### config.mk
export PLATFORM = ihp-sg13g2
export DESIGN_NAME = mod12_load_arbiter_flat
export DESIGN_NICKNAME = d
export VERILOG_FILES = /design/src/rtl/mod12_load_arbiter_pkg.sv /design/src/rtl/mod12_load_arbiter_if.sv /design/src/rtl/mod12_load_arbiter_mod_12.sv /design/src/rtl/mod12_load_arbiter.sv /design/src/flat_wrapper.sv
export SDC_FILE = /design/constraint.sdc
export NUM_CORES = 1
export LEC_CHECK = 0
export BUFFER_PORTS_ARGS = -buffer_cell sg13g2_buf_4
export CORE_AREA = 18 18 81 84
export DETAILED_ROUTE_END_ITERATION = 10
export DIE_AREA = 0 0 99 102
export PLACE_DENSITY = 0.87
export RECOVER_POWER = 25
export SLEW_MARGIN = 20
export SYNTH_ARGS = -nofsm -noshare
export SYNTH_HDL_FRONTEND = slang
export SYNTH_HIERARCHICAL = 1
export SYNTH_SLANG_ARGS = --single-unit
### constraint.sdc
create_clock -name clk -period 2 [get_ports clk]
set_input_delay 0 -clock clk [delete_from_list [all_inputs] [get_ports clk]]
set_output_delay 0 -clock clk [all_outputs]
set_load 0.05 [all_outputs]
### src/rtl/mod12_load_arbiter_pkg.sv
// Shared types and constants for the mod-12 load arbiter.
// Covers the FSM state encoding, the counter width and the preset range helper.
package mod12_load_arbiter_pkg;

  localparam int MOD_DEFAULT = 12;
  localparam int CNT_W       = 4;

  typedef enum logic [2:0] {
    ST_IDLE,
    ST_ARB,
    ST_REJECT,
    ST_LOAD,
    ST_VERIFY,
    ST_GAP
  } state_t;

  // A preset is usable only if the counter can actually hold it.
  function automatic logic preset_in_range(input logic [CNT_W-1:0] value, input int modulus);
    return int'(value) < modulus;
  endfunction

endpackage

### src/rtl/mod12_load_arbiter_if.sv
// Requester-side bundle of the load arbiter: requests, presets, responses,
// and the counter observation signals.
interface mod12_load_arbiter_if;
  import mod12_load_arbiter_pkg::*;

  logic [1:0]       req;
  logic [CNT_W-1:0] din0;
  logic [CNT_W-1:0] din1;
  logic [1:0]       ack;
  logic [1:0]       err;
  logic             busy;
  logic [CNT_W-1:0] count;
  logic             wrap;

  modport master (
    output req, din0, din1,
    input  ack, err, busy, count, wrap
  );

  modport slave (
    input  req, din0, din1,
    output ack, err, busy, count, wrap
  );

endinterface

### src/rtl/mod12_load_arbiter_mod_12.sv
// Loadable modulo counter. It runs freely from 0 to MOD-1 and jumps to din
// whenever load is high.
module mod_12
  import mod12_load_arbiter_pkg::*;
#(
  parameter int MOD = MOD_DEFAULT
) (
  input  logic             clk,
  input  logic             rst,
  input  logic             load,
  input  logic [CNT_W-1:0] din,
  output logic [CNT_W-1:0] count
);

  localparam logic [CNT_W-1:0] LAST = CNT_W'(MOD - 1);

  always_ff @(posedge clk) begin
    if (rst) begin
      count <= '0;
    end else if (load) begin
      count <= din;
    end else if (count == LAST) begin
      count <= '0;
    end else begin
      count <= count + CNT_W'(1);
    end
  end

endmodule

### src/rtl/mod12_load_arbiter.sv
// Round-robin arbiter that gives two requesters access to the load port of a
// shared mod-12 counter. It range-checks and verifies each load, and it
// reports wrap events.
module mod12_load_arbiter
  import mod12_load_arbiter_pkg::*;
#(
  parameter int GAP = 2,
  parameter int MOD = MOD_DEFAULT
) (
  input  logic               clk,
  input  logic               rst,
  mod12_load_arbiter_if.slave bus
);

  localparam logic [3:0]       GAP_INIT = 4'(GAP - 1);
  localparam logic [CNT_W-1:0] LAST     = CNT_W'(MOD - 1);

  state_t           state_reg, state_next;
  logic             sel_reg, sel_next;
  logic [CNT_W-1:0] d_lat_reg, d_lat_next;
  logic             last_grant_reg, last_grant_next;
  logic [3:0]       gap_cnt_reg, gap_cnt_next;
  logic [CNT_W-1:0] prev_count_reg;
  logic             prev_load_reg;

  logic             cnt_load;
  logic [CNT_W-1:0] cnt_din;
  logic [CNT_W-1:0] count_val;
  logic [1:0]       ack_c;
  logic [1:0]       err_c;

  mod_12 #(.MOD(MOD)) u_counter (
    .clk   (clk),
    .rst   (rst),
    .load  (cnt_load),
    .din   (cnt_din),
    .count (count_val)
  );

  always_ff @(posedge clk) begin
    if (rst) begin
      state_reg      <= ST_IDLE;
      sel_reg        <= 1'b0;
      d_lat_reg      <= '0;
      last_grant_reg <= 1'b1;
      gap_cnt_reg    <= '0;
      prev_count_reg <= '0;
      prev_load_reg  <= 1'b0;
    end else begin
      state_reg      <= state_next;
      sel_reg        <= sel_next;
      d_lat_reg      <= d_lat_next;
      last_grant_reg <= last_grant_next;
      gap_cnt_reg    <= gap_cnt_next;
      prev_count_reg <= count_val;
      prev_load_reg  <= cnt_load;
    end
  end

  always_comb begin
    state_next      = state_reg;
    sel_next        = sel_reg;
    d_lat_next      = d_lat_reg;
    last_grant_next = last_grant_reg;
    gap_cnt_next    = gap_cnt_reg;
    cnt_load        = 1'b0;
    cnt_din         = '0;
    ack_c           = 2'b00;
    err_c           = 2'b00;

    case (state_reg)
      ST_IDLE: begin
        if (bus.req != 2'b00) begin
          // The round-robin pointer moves only when both requesters compete.
          if (bus.req == 2'b11) begin
            sel_next        = ~last_grant_reg;
            last_grant_next = ~last_grant_reg;
          end else begin
            sel_next = bus.req[1];
          end
          d_lat_next = sel_next ? bus.din1 : bus.din0;
          state_next = ST_ARB;
        end
      end
      ST_ARB: begin
        state_next = preset_in_range(d_lat_reg, MOD) ? ST_LOAD : ST_REJECT;
      end
      ST_REJECT: begin
        err_c[sel_reg] = 1'b1;
        gap_cnt_next   = GAP_INIT;
        state_next     = ST_GAP;
      end
      ST_LOAD: begin
        cnt_load   = 1'b1;
        cnt_din    = d_lat_reg;
        state_next = ST_VERIFY;
      end
      ST_VERIFY: begin
        if (count_val == d_lat_reg) begin
          ack_c[sel_reg] = 1'b1;
        end else begin
          err_c[sel_reg] = 1'b1;
        end
        gap_cnt_next = GAP_INIT;
        state_next   = ST_GAP;
      end
      ST_GAP: begin
        if (gap_cnt_reg == 4'd0) begin
          state_next = ST_IDLE;
        end else begin
          gap_cnt_next = gap_cnt_reg - 4'd1;
        end
      end
      default: begin
        state_next = ST_IDLE;
      end
    endcase
  end

  // A load landing on 0 from MOD-1 is not a free-running wrap.
  assign bus.wrap  = (prev_count_reg == LAST) && (count_val == '0) && !prev_load_reg;
  assign bus.ack   = ack_c;
  assign bus.err   = err_c;
  assign bus.busy  = (state_reg != ST_IDLE);
  assign bus.count = count_val;

endmodule

### src/flat_wrapper.sv
// flat-port wrapper written by rule: the top's interface ports become plain ports
module mod12_load_arbiter_flat import mod12_load_arbiter_pkg::*;
#(
  parameter int GAP = 2,
  parameter int MOD = MOD_DEFAULT
)
  (clk, rst, bus_req, bus_din0, bus_din1, bus_ack, bus_err, bus_busy, bus_count, bus_wrap);
  mod12_load_arbiter_if bus_i ();
  input  logic clk;
  input  logic rst;
  input wire logic [$bits(bus_i.req)-1:0] bus_req;
  input wire logic [$bits(bus_i.din0)-1:0] bus_din0;
  input wire logic [$bits(bus_i.din1)-1:0] bus_din1;
  output wire logic [$bits(bus_i.ack)-1:0] bus_ack;
  output wire logic [$bits(bus_i.err)-1:0] bus_err;
  output wire logic [$bits(bus_i.busy)-1:0] bus_busy;
  output wire logic [$bits(bus_i.count)-1:0] bus_count;
  output wire logic [$bits(bus_i.wrap)-1:0] bus_wrap;
  assign bus_i.req = bus_req;
  assign bus_i.din0 = bus_din0;
  assign bus_i.din1 = bus_din1;
  assign bus_ack = bus_i.ack;
  assign bus_err = bus_i.err;
  assign bus_busy = bus_i.busy;
  assign bus_count = bus_i.count;
  assign bus_wrap = bus_i.wrap;
  mod12_load_arbiter #(.GAP(GAP), .MOD(MOD)) u_core (.clk(clk), .rst(rst), .bus(bus_i));
endmodule
Yosys cells after proc, flatten, opt, wreduce, memory -nomap -nowiden --
Index checks and enable logic that the tools add are counted.
Operators by class: $add $sub $neg 2, magnitude comparators 3, reductions and logical operators 15, bitwise operators 1, equal/unequal tests 12, mux-type cells 20
Operators by type and width (count):
- 4-bit two-way mux | 5
- 3-bit case mux with 5 select lines | 1
- 4-bit equality test (second input constant) | 2
- 4-bit zero test | 2
- 4-bit case mux with 2 select lines | 1
- 3-bit by 2-bit equality test with 1-bit output (second input constant) | 2
- 3-bit equality test (second input constant) | 2
- 1-bit two-way mux | 6
- 2-bit two-way mux | 3
- 3-bit two-way mux | 2
- 2-bit AND reduction | 3
- 4-bit by 1-bit adder with 4-bit output (second input constant) | 1
- 4-bit equality test | 1
- 4-bit < comparator (second input constant) | 1
- 2-bit by 1-bit != test with 1-bit output (second input constant) | 2
- 2-bit case mux with 2 select lines | 1
- 2-bit nonzero test | 2
- 4-bit by 1-bit subtractor with 4-bit output (second input constant) | 1
- 3-bit by 1-bit equality test with 1-bit output (second input constant) | 1
- 1-bit logical AND | 3
- 3-bit zero test | 1
- 3-bit AND reduction | 1
- 3-bit nonzero test | 1
- 2-bit equality test (second input constant) | 1
- other kinds (7) | 7
Storage, ports and cells: output and inout port bits 10, register bits after elaboration 22, input bits 12, logic and storage cells 61

Depth between registers and ports, before layout --
depth in word-level cells 6, depth in mapped cells 8, gate-level depth less buffers 6

Cells and area by module --
Netlist, hierarchy kept.
By module, submodules not included:
- mod12_load_arbiter | area each 1812.6 sq um, cells each 110, sequential area each 881.8 sq um, times used 1
- mod_12 | area each 364.7 sq um, cells each 22, sequential area each 196.0 sq um, times used 1

Worst setup path before layout --
Ideal clock, no wire load.
path kind flip-flop to output port, start register u_core.u_counter.count[1], end output bus_ack[0], path buffers 0, path slack 783 ps, data required time 2000 ps, stages on the path, launching flop included 5, data arrival time 1217 ps, cell sequence dfrbpq_1 xor2_1 nor4_2 and4_1 nor2b_1
Between the ends: cells in the longest elaborated chain, start to end 3
Ends and longest elaborated chain:
- start, declared | line mod12_load_arbiter_mod_12.sv:12 | output logic [CNT_W-1:0] count
- start signal, assigned | line mod12_load_arbiter_mod_12.sv:21 | count <= din;
- start signal, assigned | line mod12_load_arbiter_mod_12.sv:25 | count <= count + CNT_W'(1);
- 4-bit equality test | line mod12_load_arbiter.sv:99 | if (count_val == d_lat_reg) begin
- 2-bit two-way mux | line mod12_load_arbiter.sv:99
- 2-bit two-way mux | line mod12_load_arbiter.sv:71 | case (state_reg)
- end, declared | line flat_wrapper.sv:14 | output wire logic [$bits(bus_i.ack)-1:0] bus_ack;
Every way passes these cells.

Worst setup path in the final report --
Same ends and word-level chain as after synthesis.

==> flow_metrics.tcl <==
set metrics [dict create \
    n_tap_cell 0 \
    crit_end "bus_ack[0]" \
    max_stage_delay_ns 0.27 \
    nFillCells 199 \
    core_mm2 0.004010 \
    seq_area_mm2 0.001078 \
    syn-mean-instance-area_um2 16.49 \
    routed_wl_um 3675 \
    start_util 0.5430 \
    fin_skew_ns 0.007898 \
    numCtsBuffers 5 \
    finalMaxSlewViolations 0 \
    synth_comb_area_leader "simple AND/OR/NAND/NOR gates" \
    synth_top_area_share 0.4950 \
    hold_ws_ns 0.03636 \
    ff2ff_setup_slack_ns 0.89 \
    cts_sinks 22 \
    synthCells 132 \
    power.density_mw_per_mm2 365.4 \
    maxCapViolCount 0 \
    cts-root-buf "buf_2" \
    syn_area_mm2 0.002177 \
    period_minus_slack_ns 1.239 \
    synth_top_area_cell "dfrbpq_1" \
    irDropWorstVdd_uv 2238 \
    clockBufferDepth 2 \
    synth_area_leaders "dfrbpq_1 (49%), a221oi_1 (4.7%), o21ai_1 (4.6%)" \
    io_pins 22 \
    antenna_found_initial 0 \
    fp-row-count 17 \
    synth_ff_type "dfrbpq_1" \
    rsz0062_at_grt "no" \
    synth-seq-cells 22 \
    tightest_slew_ns 0.2475 \
    ys_warn_count 5 \
    reg2reg_from "u_core/state_reg[0]$_SDFFE_PP0P_" \
    max-slew-margin-rel 0.9013 \
    clkTransAtPathRegs_ns 0.07 \
    worst-path-max-fanout 7 \
    finalSetupTns_ns 0 \
    synth.most_common_cell "dfrbpq_1" \
    port_buffers 21 \
    critPathLaunchType "flip-flop" \
    diodes 0 \
    fin_cells 182 \
    r2r_end "u_core/u_counter/count[3]$_SDFF_PP0_" \
    critPathRequiredTime_ns 2.00 \
    ant_nets 0 \
    grt_pass1_wl_um 6134 \
    finalCritPeriodShare 0.6197 \
    crit_path_cell_trace "xor2_1 -> nor4_2 -> and4_1 -> nor2b_1 -> buf_4" \
    routed-wl-metal4_um 69 \
    die_w_um 99 \
    hold_violations 0 \
    drt_pass1_iterations 4 \
    status "finished, final reports clean" \
    dp_hpwl_um 2914 \
    area_growth_pct 22.33 \
    die_y_um 102 \
    die_area_mm2 0.01010 \
    clock_latency_ns 0.21 \
    grt_max_degree 9 \
    final_nets 194 \
    grt_pass1_vias 985 \
    routed.top_layer "Metal4" \
    drc 0 \
    routed-wl-metal3_um 1324 \
    synth_compound_area_frac 0.1417 \
    p_leak_uw 0.09861 \
    synth_xor_xnor_area_share 0.04000 \
    vias 1013 \
    grt_usage 0.05674 \
    worstHoldPathType "input port to flip-flop" \
    via_per_inst 5.566 \
    critPathLaunch "u_core/u_counter/count[1]$_SDFF_PP0_" \
    worstSetupPathType "flip-flop to output pin" \
    synth_mux_area_frac 0.008333 \
    gp_congestion 0.5197 \
    synthSimpleGateAreaFrac 0.2525 \
    drtIter0Drc 74 \
    multi_input_area_um2 963.4 \
    drv_fanout 0 \
    crit_slowest_cell "dfrbpq_1" \
    ff2ff_path_depth 5 \
    drive_above_1_share 0.1429 \
    critPathArrivalTime_ns 1.24 \
    cts-htree-levels 2 \
    synth-seq-area-share 0.4950 \
    setup_viol 0 \
    synth_cell_types 29 \
    synthTopCellsByCount "dfrbpq_1 (22), inv_1 (14), o21ai_1 (11)" \
    wire_per_inst_um 20.19 \
    placed_cells 173 \
    fmax_mhz 806.9 \
    grt-ovfl-total 0 \
    crit_path_end_kind "output pin" \
    drt-metal2-wl_um 2281 \
    cts_tree "done" \
]
[layer usage]
| metal | vias to the layer above | global-route usage |
|---|---|---|
| Metal5 | - | 0 |
| Metal3 | 18 | 0.07135 |
| Metal2 | 446 | 0.1655 |
| Metal4 | 0 | 0 |
| Metal1 | 549 | - |
[worst min-delay path by stage]
stage | start | to | slack [ns] | depth (start not counted)
final | bus_din0[0] | u_core/d_lat_reg[0]$_SDFFE_PP0P_ | 0.04 | 3
after CTS | bus_req[1] | u_core/sel_reg$_SDFFE_PP0P_ | 0.003 | 3
after global placement | rst | u_core/d_lat_reg[2]$_SDFFE_PP0P_ | 0.16 | 2
after global routing | bus_din0[0] | u_core/d_lat_reg[0]$_SDFFE_PP0P_ | 0.02 | 3
after detailed placement | rst | u_core/d_lat_reg[0]$_SDFFE_PP0P_ | 0.16 | 2
after floorplan | rst | u_core/u_counter/count[2]$_SDFF_PP0_ | 0.06 | 1
[power breakdown]
group          total [uW]  switching, uW  internal [uW]
Combinational         162           93.3           68.6
Clock                 146           93.0           52.9
Sequential            665           29.3            636
[final cells by class]
class                   count  share of cell area
flip-flops and latches     22              0.4046
multi-input cells          90              0.3617
repair buffers             27              0.1240
tie cells                  22             0.05995
inverters                  14             0.02861
clock buffers               5             0.01703
clock inverters             2            0.004087
[cell usage in the layout (no fill, tap or decap), types with 4 or more instances in the layout]
cell type  count
a21oi_1        9
xor2_1         6
buf_1          9
dfrbpq_1      22
buf_2          5
and2_1         9
a221oi_1       7
buf_4         16
nand3b_1       4
o21ai_1       11
tiehi         22
nor2b_1       10
inv_1         16
nor2_1         7
[worst max-delay path, delay by kind of cell (launching register included)]
kind,cells,cell delay [ns]
xor gates and xnor gates,1,0.12
buffers and inverters,1,0.14
DFF,1,0.27
and+or+nand+nor,3,0.51
[timing repair]
action,in CTS,in global routing
hold buffers,1,1
setup buffers,0,0
hold endpoints to repair,6,1
resized for setup,0,0
[cell families after synthesis]
group | Yosys count
and+or+nand+nor | 54
other | 2
DFF | 22
AOI/OAI and AO/OA | 29
xor gates and xnor gates | 6
muxes | 1
buffers and inverters | 18
[through the flow]
step | utilization | instance area, um2 | power [uW] | worst slack (ns)
after floorplan | - | 2322 | 785.2 | 0.7831
after global placement | 0.6511 | 2611 | 835.1 | 1.009
after detailed placement | 0.6511 | 2611 | 841.3 | 0.9268
after CTS | 0.6692 | 2684 | 981.3 | 0.7413
after global routing | 0.6643 | 2664 | 1015 | 0.6500
final | 0.6643 | 2664 | 973.3 | 0.7607
(Power assumes the default switching activity.)
